[config.mk]
export PLATFORM = asap7
export DESIGN_NAME = mod_addsub_seq_flat
export DESIGN_NICKNAME = d
export VERILOG_FILES = /design/src/rtl/mod_arith_pkg.sv /design/src/rtl/mod_addsub_seq_if.sv /design/src/rtl/mod_addsub_seq_pass_watchdog.sv /design/src/rtl/mod_addsub_seq.sv /design/src/flat_wrapper.sv
export SDC_FILE = /design/constraint.sdc
export NUM_CORES = 2
export LEC_CHECK = 0
export BUFFER_PORTS_ARGS = -buffer_cell BUFx3_ASAP7_75t_R
export CAP_MARGIN = 15
export CORE_AREA = 3 3 58.9 59.1
export CORNER = BC
export CTS_CLUSTER_DIAMETER = 50
export CTS_CLUSTER_SIZE = 30
export DETAILED_ROUTE_END_ITERATION = 16
export DIE_AREA = 0 0 61.9 62.1
export HOLD_SLACK_MARGIN = 12.0
export PLACE_DENSITY = 0.71
export SYNTH_ARGS = -nofsm -noshare
export SYNTH_HDL_FRONTEND = slang
export SYNTH_SLANG_ARGS = --single-unit
[constraint.sdc]
# times in ps, capacitances in fF
create_clock -name clk -period 250 [get_ports clk]
set_input_delay 50 -clock clk [delete_from_list [all_inputs] [get_ports clk]]
set_output_delay 50 -clock clk [all_outputs]
set_load 1 [all_outputs]
[src/rtl/mod_arith_pkg.sv]
// Shared types and constants for the modular-arithmetic sequencers.
package mod_arith_pkg;

  localparam int unsigned WIDTH       = 256;
  localparam int unsigned SEQ_TIMEOUT = 64;
  localparam int unsigned SEQ_TW      = 7;

  typedef logic [WIDTH-1:0] word_t;

  typedef enum logic [2:0] {
    IDLE   = 3'd0,
    P1_RUN = 3'd1,
    GAP    = 3'd2,
    P2_RUN = 3'd3,
    RESP   = 3'd4
  } seq_state_e;

  localparam logic OP_ADD = 1'b0;
  localparam logic OP_SUB = 1'b1;

endpackage

[src/rtl/mod_addsub_seq_if.sv]
// Request/response and shared-adder bus of the add/sub sequencer.
interface mod_addsub_seq_if;
  import mod_arith_pkg::*;

  logic  req_valid;
  logic  req_ready;
  logic  req_op;
  word_t req_a;
  word_t req_b;
  word_t mod_p;
  logic  rsp_valid;
  logic  rsp_ready;
  word_t rsp_data;
  logic  rsp_err;
  logic  add_start;
  word_t add_a;
  word_t add_b;
  logic  add_ci;
  word_t add_s;
  logic  add_co;
  logic  add_done;

  // Environment view: requester, response consumer and adder.
  modport master (
    output req_valid, req_op, req_a, req_b, mod_p, rsp_ready,
    output add_s, add_co, add_done,
    input  req_ready, rsp_valid, rsp_data, rsp_err,
    input  add_start, add_a, add_b, add_ci
  );

  // Sequencer view.
  modport slave (
    input  req_valid, req_op, req_a, req_b, mod_p, rsp_ready,
    input  add_s, add_co, add_done,
    output req_ready, rsp_valid, rsp_data, rsp_err,
    output add_start, add_a, add_b, add_ci
  );

endinterface

[src/rtl/mod_addsub_seq_pass_watchdog.sv]
// Per-pass cycle counter; term_c_o flags the TIMEOUT-th cycle of a pass.
module pass_watchdog #(
  parameter int unsigned TIMEOUT = 64,
  parameter int unsigned TW      = 7
) (
  input  logic clk,
  input  logic rst_n,
  input  logic clr_i,
  input  logic en_i,
  output logic term_c_o
);

  logic [TW-1:0] cnt_q, cnt_d;

  always_comb begin
    cnt_d = cnt_q;
    if (clr_i) begin
      cnt_d = '0;
    end else if (en_i) begin
      cnt_d = cnt_q + TW'(1);
    end
  end

  always_ff @(posedge clk or negedge rst_n) begin
    if (!rst_n) begin
      cnt_q <= '0;
    end else begin
      cnt_q <= cnt_d;
    end
  end

  // Count starts at 0 in the first pass cycle, so TIMEOUT-1 marks the last allowed one.
  assign term_c_o = en_i && (cnt_q == TW'(TIMEOUT - 1));

endmodule

[src/rtl/mod_addsub_seq.sv]
// Two-pass (A +/- B) mod P sequencer driving a shared multi-cycle adder.
module mod_addsub_seq
  import mod_arith_pkg::*;
#(
  parameter int unsigned TIMEOUT = SEQ_TIMEOUT,
  parameter int unsigned TW      = SEQ_TW
) (
  input  logic           clk,
  input  logic           rst_n,
  mod_addsub_seq_if.slave bus
);

  localparam logic [2:0] S_IDLE = 3'(IDLE);
  localparam logic [2:0] S_P1   = 3'(P1_RUN);
  localparam logic [2:0] S_GAP  = 3'(GAP);
  localparam logic [2:0] S_P2   = 3'(P2_RUN);
  localparam logic [2:0] S_RESP = 3'(RESP);

  logic [2:0] state_q, state_d;
  word_t      a_q, a_d, b_q, b_d, p_q, p_d, t_q, t_d, res_q, res_d;
  logic       op_q, op_d, c1_q, c1_d, err_q, err_d;

  logic       add_start_q, add_start_d;
  word_t      add_a_q, add_a_d, add_b_q, add_b_d;
  logic       add_ci_q, add_ci_d;
  logic       req_ready_q, req_ready_d;
  logic       rsp_valid_q, rsp_valid_d;

  logic       in_run_c, wdog_clr_c, wdog_term_c;

  pass_watchdog #(.TIMEOUT(TIMEOUT), .TW(TW)) u_wdog (
    .clk      (clk),
    .rst_n    (rst_n),
    .clr_i    (wdog_clr_c),
    .en_i     (in_run_c),
    .term_c_o (wdog_term_c)
  );

  // Next state, datapath registers and next values of the registered outputs.
  always_comb begin
    state_d     = state_q;
    a_d         = a_q;
    b_d         = b_q;
    p_d         = p_q;
    t_d         = t_q;
    res_d       = res_q;
    op_d        = op_q;
    c1_d        = c1_q;
    err_d       = err_q;
    add_start_d = 1'b0;
    add_a_d     = '0;
    add_b_d     = '0;
    add_ci_d    = 1'b0;
    req_ready_d = 1'b0;
    rsp_valid_d = 1'b0;
    in_run_c    = (state_q == S_P1) || (state_q == S_P2);
    wdog_clr_c  = 1'b0;

    case (state_q)
      S_IDLE: begin
        if (bus.req_valid) begin
          a_d     = bus.req_a;
          b_d     = bus.req_b;
          p_d     = bus.mod_p;
          op_d    = bus.req_op;
          state_d = S_P1;
        end
      end
      S_P1: begin
        if (bus.add_done) begin
          t_d     = bus.add_s;
          c1_d    = bus.add_co;
          state_d = S_GAP;
        end else if (wdog_term_c) begin
          res_d   = '0;
          err_d   = 1'b1;
          state_d = S_RESP;
        end
      end
      S_GAP: begin
        // A subtraction without borrow is already reduced.
        if ((op_q == OP_SUB) && c1_q) begin
          res_d   = t_q;
          state_d = S_RESP;
        end else begin
          state_d = S_P2;
        end
      end
      S_P2: begin
        if (bus.add_done) begin
          if (op_q == OP_ADD) begin
            res_d = (c1_q || bus.add_co) ? bus.add_s : t_q;
          end else begin
            res_d = bus.add_s;
          end
          state_d = S_RESP;
        end else if (wdog_term_c) begin
          res_d   = '0;
          err_d   = 1'b1;
          state_d = S_RESP;
        end
      end
      S_RESP: begin
        if (bus.rsp_ready) begin
          res_d   = '0;
          err_d   = 1'b0;
          state_d = S_IDLE;
        end
      end
      default: state_d = S_IDLE;
    endcase

    wdog_clr_c = ((state_d == S_P1) && (state_q != S_P1)) ||
                 ((state_d == S_P2) && (state_q != S_P2));

    // Pass 1 forms A+B or A+~B+1; pass 2 forms T-P (add) or T+P (sub).
    if (state_d == S_P1) begin
      add_start_d = 1'b1;
      add_a_d     = a_d;
      add_b_d     = (op_d == OP_SUB) ? ~b_d : b_d;
      add_ci_d    = (op_d == OP_SUB);
    end else if (state_d == S_P2) begin
      add_start_d = 1'b1;
      add_a_d     = t_d;
      add_b_d     = (op_d == OP_ADD) ? ~p_d : p_d;
      add_ci_d    = (op_d == OP_ADD);
    end

    req_ready_d = (state_d == S_IDLE);
    rsp_valid_d = (state_d == S_RESP);
  end

  always_ff @(posedge clk or negedge rst_n) begin
    if (!rst_n) begin
      state_q     <= S_IDLE;
      a_q         <= '0;
      b_q         <= '0;
      p_q         <= '0;
      t_q         <= '0;
      res_q       <= '0;
      op_q        <= 1'b0;
      c1_q        <= 1'b0;
      err_q       <= 1'b0;
      add_start_q <= 1'b0;
      add_a_q     <= '0;
      add_b_q     <= '0;
      add_ci_q    <= 1'b0;
      req_ready_q <= 1'b1;
      rsp_valid_q <= 1'b0;
    end else begin
      state_q     <= state_d;
      a_q         <= a_d;
      b_q         <= b_d;
      p_q         <= p_d;
      t_q         <= t_d;
      res_q       <= res_d;
      op_q        <= op_d;
      c1_q        <= c1_d;
      err_q       <= err_d;
      add_start_q <= add_start_d;
      add_a_q     <= add_a_d;
      add_b_q     <= add_b_d;
      add_ci_q    <= add_ci_d;
      req_ready_q <= req_ready_d;
      rsp_valid_q <= rsp_valid_d;
    end
  end

  assign bus.req_ready = req_ready_q;
  assign bus.rsp_valid = rsp_valid_q;
  assign bus.rsp_data  = res_q;
  assign bus.rsp_err   = err_q;
  assign bus.add_start = add_start_q;
  assign bus.add_a     = add_a_q;
  assign bus.add_b     = add_b_q;
  assign bus.add_ci    = add_ci_q;

endmodule

[src/flat_wrapper.sv]
// flat-port wrapper written by rule: the top's interface ports become plain ports
module mod_addsub_seq_flat import mod_arith_pkg::*;
#(
  parameter int unsigned TIMEOUT = SEQ_TIMEOUT,
  parameter int unsigned TW      = SEQ_TW
)
  (clk, rst_n, bus_req_valid, bus_req_op, bus_req_a, bus_req_b, bus_mod_p, bus_rsp_ready, bus_add_s, bus_add_co, bus_add_done, bus_req_ready, bus_rsp_valid, bus_rsp_data, bus_rsp_err, bus_add_start, bus_add_a, bus_add_b, bus_add_ci);
  mod_addsub_seq_if bus_i ();
  input  logic clk;
  input  logic rst_n;
  input wire logic [$bits(bus_i.req_valid)-1:0] bus_req_valid;
  input wire logic [$bits(bus_i.req_op)-1:0] bus_req_op;
  input wire logic [$bits(bus_i.req_a)-1:0] bus_req_a;
  input wire logic [$bits(bus_i.req_b)-1:0] bus_req_b;
  input wire logic [$bits(bus_i.mod_p)-1:0] bus_mod_p;
  input wire logic [$bits(bus_i.rsp_ready)-1:0] bus_rsp_ready;
  input wire logic [$bits(bus_i.add_s)-1:0] bus_add_s;
  input wire logic [$bits(bus_i.add_co)-1:0] bus_add_co;
  input wire logic [$bits(bus_i.add_done)-1:0] bus_add_done;
  output wire logic [$bits(bus_i.req_ready)-1:0] bus_req_ready;
  output wire logic [$bits(bus_i.rsp_valid)-1:0] bus_rsp_valid;
  output wire logic [$bits(bus_i.rsp_data)-1:0] bus_rsp_data;
  output wire logic [$bits(bus_i.rsp_err)-1:0] bus_rsp_err;
  output wire logic [$bits(bus_i.add_start)-1:0] bus_add_start;
  output wire logic [$bits(bus_i.add_a)-1:0] bus_add_a;
  output wire logic [$bits(bus_i.add_b)-1:0] bus_add_b;
  output wire logic [$bits(bus_i.add_ci)-1:0] bus_add_ci;
  assign bus_i.req_valid = bus_req_valid;
  assign bus_i.req_op = bus_req_op;
  assign bus_i.req_a = bus_req_a;
  assign bus_i.req_b = bus_req_b;
  assign bus_i.mod_p = bus_mod_p;
  assign bus_i.rsp_ready = bus_rsp_ready;
  assign bus_i.add_s = bus_add_s;
  assign bus_i.add_co = bus_add_co;
  assign bus_i.add_done = bus_add_done;
  assign bus_req_ready = bus_i.req_ready;
  assign bus_rsp_valid = bus_i.rsp_valid;
  assign bus_rsp_data = bus_i.rsp_data;
  assign bus_rsp_err = bus_i.rsp_err;
  assign bus_add_start = bus_i.add_start;
  assign bus_add_a = bus_i.add_a;
  assign bus_add_b = bus_i.add_b;
  assign bus_add_ci = bus_i.add_ci;
  mod_addsub_seq #(.TIMEOUT(TIMEOUT), .TW(TW)) u_core (.clk(clk), .rst_n(rst_n), .bus(bus_i));
endmodule
=== Word-level counts from Yosys, hierarchy flattened ===
Cells that the tools add are included.

* Add/sub/neg operators: 1
* Eq/ne operators: 15
* Mux-type cells: 41
* Bitwise gates (word level): 3
* Reduce and logical (&&, ||, !) cells: 16

{| class="wikitable"
|+ Operator list
! cell !! number
|-
| 2-to-1 mux 256 bit || 21
|-
| case mux 256 bit (4 select lines) || 1
|-
| inverter 256 bit || 2
|-
| 2-to-1 mux 3 bit || 6
|-
| case mux 3 bit (5 select lines) || 1
|-
| 2-to-1 mux 7 bit || 2
|-
| == test 3 x 2 -> 1 bit, second input constant || 3
|-
| 2-to-1 mux 1 bit || 9
|-
| AND reduction 4 bit || 2
|-
| adder 7 x 1 -> 7 bit, second input constant || 1
|-
| == test 7 x 6 -> 1 bit, second input constant || 1
|-
| == test 3 x 1 -> 1 bit, second input constant || 2
|-
| == test 3 bit, second input constant || 2
|-
| zero test 3 bit || 2
|-
| != test 2 bit, second input constant || 3
|-
| logical AND 1 bit || 4
|-
| != test 2 x 1 -> 1 bit, second input constant || 2
|-
| nonzero test 2 bit || 2
|-
| nonzero test 4 bit || 1
|-
| logical OR 1 bit || 3
|-
| != test 3 x 1 -> 1 bit, second input constant || 1
|-
| != test 3 x 2 -> 1 bit, second input constant || 1
|-
| case mux 1 bit (2 select lines) || 1
|-
| AND reduction 2 bit || 1
|-
| other kinds (2) || 2
|}

* Register bits: 1809

=== Longest topological paths before layout ===
* Depth after elaboration: 10
* Depth in mapped cells: 10
* Depth with buffers taken out: 6

=== By module ===
A second synthesis with hierarchy kept.

* Cell total of the unflattened synthesis: 8114
* Area, all modules: 1255.192 µm²

{| class="wikitable"
|+ Modules (own cells, without submodules)
! module !! instances !! cells each !! area an instance (µm²)
|-
| mod_addsub_seq || 1 || 8065 || 1248.558
|-
| pass_watchdog || 1 || 49 || 6.634
|}

=== Worst setup path after synthesis ===
Ideal clock, no wire load.

* Path kind: register -> register
* Start point: register u_core.u_wdog.cnt_q[0]
* End point: register u_core.add_a_q[100] (netlist: u_core.bus.add_a[100])
* Arrival time: 251.5 ps
* Data required time: 244.8 ps
* Setup slack: -6.7 ps
* Cell stages (with the launch flop): 9
* Buffers on the path: 2
* Period minus slack after synthesis: 256.7 ps
* Cell sequence: DFFASRHQNx1 OR4x1 OR4x1 AOI22x1 INVx3 BUFx3 BUFx6f OA211x2 OA21x2

* Cells in the longest elaborated chain, start to end: 8

{| class="wikitable"
|+ RTL lines
! item !! RTL line !! source
|-
| start: declaration || mod_addsub_seq_pass_watchdog.sv:13 || <nowiki>logic [TW-1:0] cnt_q, cnt_d;</nowiki>
|-
| start signal: assignment || mod_addsub_seq_pass_watchdog.sv:28 || <nowiki>cnt_q <= cnt_d;</nowiki>
|-
| == test 7 x 6 -> 1 bit * || mod_addsub_seq_pass_watchdog.sv:33 || <nowiki>assign term_c_o = en_i && (cnt_q == TW'(TIMEOUT - 1));</nowiki>
|-
| logical AND 1 bit * || mod_addsub_seq_pass_watchdog.sv:33 ||
|-
| 2-to-1 mux 3 bit * || mod_addsub_seq.sv:74, mod_addsub_seq.sv:97 ||
|-
| 2-to-1 mux 3 bit, on equally long branches || mod_addsub_seq.sv:90, mod_addsub_seq.sv:70 ||
|-
| case mux 3 bit (5 select lines) * || mod_addsub_seq.sv:59 || <nowiki>case (state_q)</nowiki>
|-
| == test 3 x 2 -> 1 bit || mod_addsub_seq.sv:122 || <nowiki>end else if (state_d == S_P2) begin</nowiki>
|-
| 2-to-1 mux 256 bit || mod_addsub_seq.sv:122 ||
|-
| 2-to-1 mux 256 bit * || mod_addsub_seq.sv:117 || <nowiki>if (state_d == S_P1) begin</nowiki>
|-
| net u_core.add_a_d[100] || mod_addsub_seq.sv:24 || <nowiki>word_t add_a_q, add_a_d, add_b_q, add_b_d;</nowiki>
|-
| end signal: assignment || mod_addsub_seq.sv:145 || <nowiki>add_a_q <= '0;</nowiki>
|-
| end signal: assignment || mod_addsub_seq.sv:161 || <nowiki>add_a_q <= add_a_d;</nowiki>
|-
| end: declaration || mod_addsub_seq.sv:24 ||
|}

The timed path passes the listed nets; every way through them passes the cells marked *.
A chain may end at the register's enable or synchronous reset.

=== Final worst setup path ===
* Start point: register u_core.u_wdog.cnt_q[0]
* End point: register u_core.add_a_q[239] (netlist: u_core.bus.add_a[239])

The elaborated chain is that of the path after synthesis.

==> impl_results.md <==
* Status: complete, but fails checks
* Failing checks: negative setup slack
* Final GP Congestion at 0.6413
* DRT iter0 DRCs at 4286
* DP Cell Count at 13460
* Hold Path Class: input port to register
* Clk slew on worst S/H paths at 27 ps
* Crit. End Element: register
* Initial Util at 0.4631
* Final instance area at 2144 µm²
* Slew margin rel. at 0.3704
* WL M2 at 15740 µm
* Main flop type after synthesis: DFFASRHQNx1
* Final ANT Viol Nets at 0
* CTS max path bufs at 4
* Vias after detailed routing at 145200
* PnR worst setup slack at -38.54 ps
* Number of synthesized register bits at 1807
* Leading cell types by count after synthesis: 1807 x DFFASRHQNx1, 1531 x OA21x2, 1283 x NAND2x1
* Sink Count at 1807
* CTS tree: done
* Yosys warns at 1
* Worst-Skew Late Latency at 98 ps
* Num ports at 1804
* Post-synth ARST share at 1.000
* CP cell instances: OR4x1 > OR4x1 > AOI22x1 > BUFx6f > BUFx3 > BUFx6f > BUFx12f > BUFx6f > OA211x2 > OA21x2
* Crit Path Max Fanout at 16
* Number of CTS-inserted buffers at 74
* Max Clk Rate at 3466 MHz
* Worst-Margin Slew at 201.5 ps
* CTS HTree Levels at 3
* First-pass iteration count of the detailed router at 8
* Vias/cell at 7.750
* Synth Cell Area at 1438 µm²
* Max-cap violations at 0
* First-pass GRT wire length at 76010 µm
* Post-Syn Instances at 9366
* Rows at 206
* Vias in the first global route at 109200
* Fill cell count at 11390
* Post-route insts no fill at 18740
* Most frequent cell after synthesis: DFFASRHQNx1
* Register area share after synthesis at 0.4763
* CP peak stage delay at 44 ps
* Unrepaired setup endpoints after global routing: yes
* Leak at 1234 nW
* Diode count at 0
* CTS root buf: BUFx16f
* Most frequent CP cell: BUFx6f
* Hold Vio Cnt, Final at 0
* Gr usage total at 0.1643
* Worst path slowest cell: DFFASRHQNx1
* Synth area leaders: DFFASRHQNx1 48%, OA21x2 11%, XNOR2x2 8.6%
* Share of layout cells above drive strength 1 at 0.6418
* Total power at 0.07482 W
* Total Wirelength at 63600 µm
* Avg Inst Size Synth at 0.1536 µm²
* Most area-hungry cell type in the Yosys netlist: DFFASRHQNx1
* Core ar. at 3106 µm²
* Area grow syn2layout at 49.06%
* Post-Place Cell Area at 1710 µm²
* Wirelength per Cell at 3.394 µm
* Post-route minimum period at 288.5 ps
* Peak supply drop at 12940 µV
* Period utilization at 1.154
* Die height at 62.10 µm
* Power per cell area at 34900 nW/µm²
* Port Buffer Count at 1803
* Startpoint class of the critical path: register
* Top cell type's share of synthesized area at 0.4763
* Die ar. at 3844 µm²
* Hold Slack at 15.33 ps
* Wire length on M4 at 12820 µm
* Total gr overflow at 0
* Final Setup Violations at 1256
* Synth unique cells at 28
* Arr. time, crit path at 365 ps
* Clock Skews at 12.48 ps
* Residual DRC count at 0
* WP data required at 326 ps
* Width of the die at 61.90 µm
* WS Path Type: register to register
* Final Max Slew Viols at 0
* Largest net degree at the start of global routing at 65
* Final #Nets at 19150
* Worst slack, placed at -28.95 ps
* Final HPWL DP at 42030 µm
* DR WL M3 at 29660 µm
==> path summary, 6_finish.rpt <==
path / slack (ps) / cells after the start / from / end
worst max register to register: -39 / 10 / u_core.u_wdog.cnt_q[0] / u_core.bus.add_a[239]
min in group asynchronous: 33 / 6 / rst_n / u_core.bus.rsp_data[94]
worst max-delay path: -39 / 10 / u_core.u_wdog.cnt_q[0] / u_core.bus.add_a[239]
worst min register to register: 47 / 2 / u_core.a_q[8] / u_core.a_q[8]
worst min-delay path: 15 / 6 / bus_req_a[133] / u_core.a_q[133]
max in group asynchronous: 114 / 6 / rst_n / u_core.a_q[226]
==> metal layers <==
layer	up-vias	GRT usage	share of wire
M7	-	0.001777	0.0014
M6	30	0.001150	0.0019
M5	124	0.06710	0.081
M4	2980	0.09180	0.20
M3	19050	0.3202	0.47
M2	76200	0.3304	0.25
M1	46850	-	-
==> cells in the final DEF (no fill, tap or decap), drive strengths merged <==
master / synthesis / layout
AND2: 5 / 5
AND3: 7 / 7
AND4: 4 / 4
AO21: 8 / 8
AO22: 256 / 256
AO32: 259 / 259
AOI22: 1 / 1
BUF: 827 / 7768
CKINVDC: 0 / 3
DFFASRHQN: 1807 / 1807
INV: 1038 / 1040
NAND2: 1283 / 1283
NOR2: 8 / 8
NOR3: 1 / 1
OA21: 1531 / 1531
OA211: 1024 / 1024
OAI21: 7 / 7
OAI22: 1 / 1
OR2: 258 / 258
OR3: 9 / 9
OR4: 5 / 5
TIEHI: 1 / 1807
XNOR2: 770 / 770
XOR2: 256 / 256
==> state kept, by name (all words and copies together) (netlist names) <==
signal                flops
u_core.a_q              256
u_core.b_q              256
u_core.bus.add_a        256
u_core.bus.add_b        256
u_core.bus.rsp_data     256
u_core.p_q              256
u_core.t_q              256
u_core.u_wdog.cnt_q       7
u_core.state_q            2
u_core.bus.add_ci         1
u_core.bus.req_ready      1
u_core.bus.rsp_err        1
u_core.bus.rsp_valid      1
u_core.c1_q               1
u_core.op_q               1
==> cell families after synthesis <==
| family | share of synthesized area |
|---|---|
| and+or+nand+nor | 0.09625 |
| buffers and inverters | 0.07569 |
| xor gates and xnor gates | 0.1144 |
| AOI/OAI and AO/OA | 0.2373 |
| other | 0.00003041 |
| DFF | 0.4763 |
==> worst max-delay path, delay by kind of cell, from the launching register on <==
family / cells / cell delay (ps)
compound gates: 3 / 54
buf+inv: 5 / 86
flops: 1 / 44
simple gates: 2 / 62
==> per-stage QoR <==
stage                     setup TNS (ps)    util
final                             -20243  0.6903
after CTS                         -11368  0.6315
after floorplan                   -304.5       -
after global placement            -13964  0.5506
after global routing              -26314  0.6903
after detailed placement          -13876  0.5506
==> final cells by class <==
class / count / area (µm²) / area share
clock inverters: 4 / 1.341 / 0.0006257
well taps: 620 / 18.08 / 0.008433
clock buffers: 75 / 31.76 / 0.01481
multi-input cells: 5693 / 644.7 / 0.3007
tie cells: 1807 / 79.04 / 0.03687
inverters: 1038 / 45.58 / 0.02126
repair buffers: 7693 / 638.2 / 0.2977
flip-flops and latches: 1807 / 685.0 / 0.3195
repair inverters: 1 / 0.1166 / 0.00005441
==> report_power, final <==
part | switching, W | internal, W
Sequential | 0.00307 | 0.0177
Combinational | 0.0196 | 0.0268
Clock | 0.00374 | 0.00389
==> timing repair <==
action,in CTS,in global routing
endpoints found under the hold margin,1952,1222
setup endpoints to repair,1440,1424
hold buffers,2723,2369
cloned,19,23
pin swaps,14,76
gates resized for setup,228,97
setup buffers,49,20
Power figures use the tool's default switching activity.
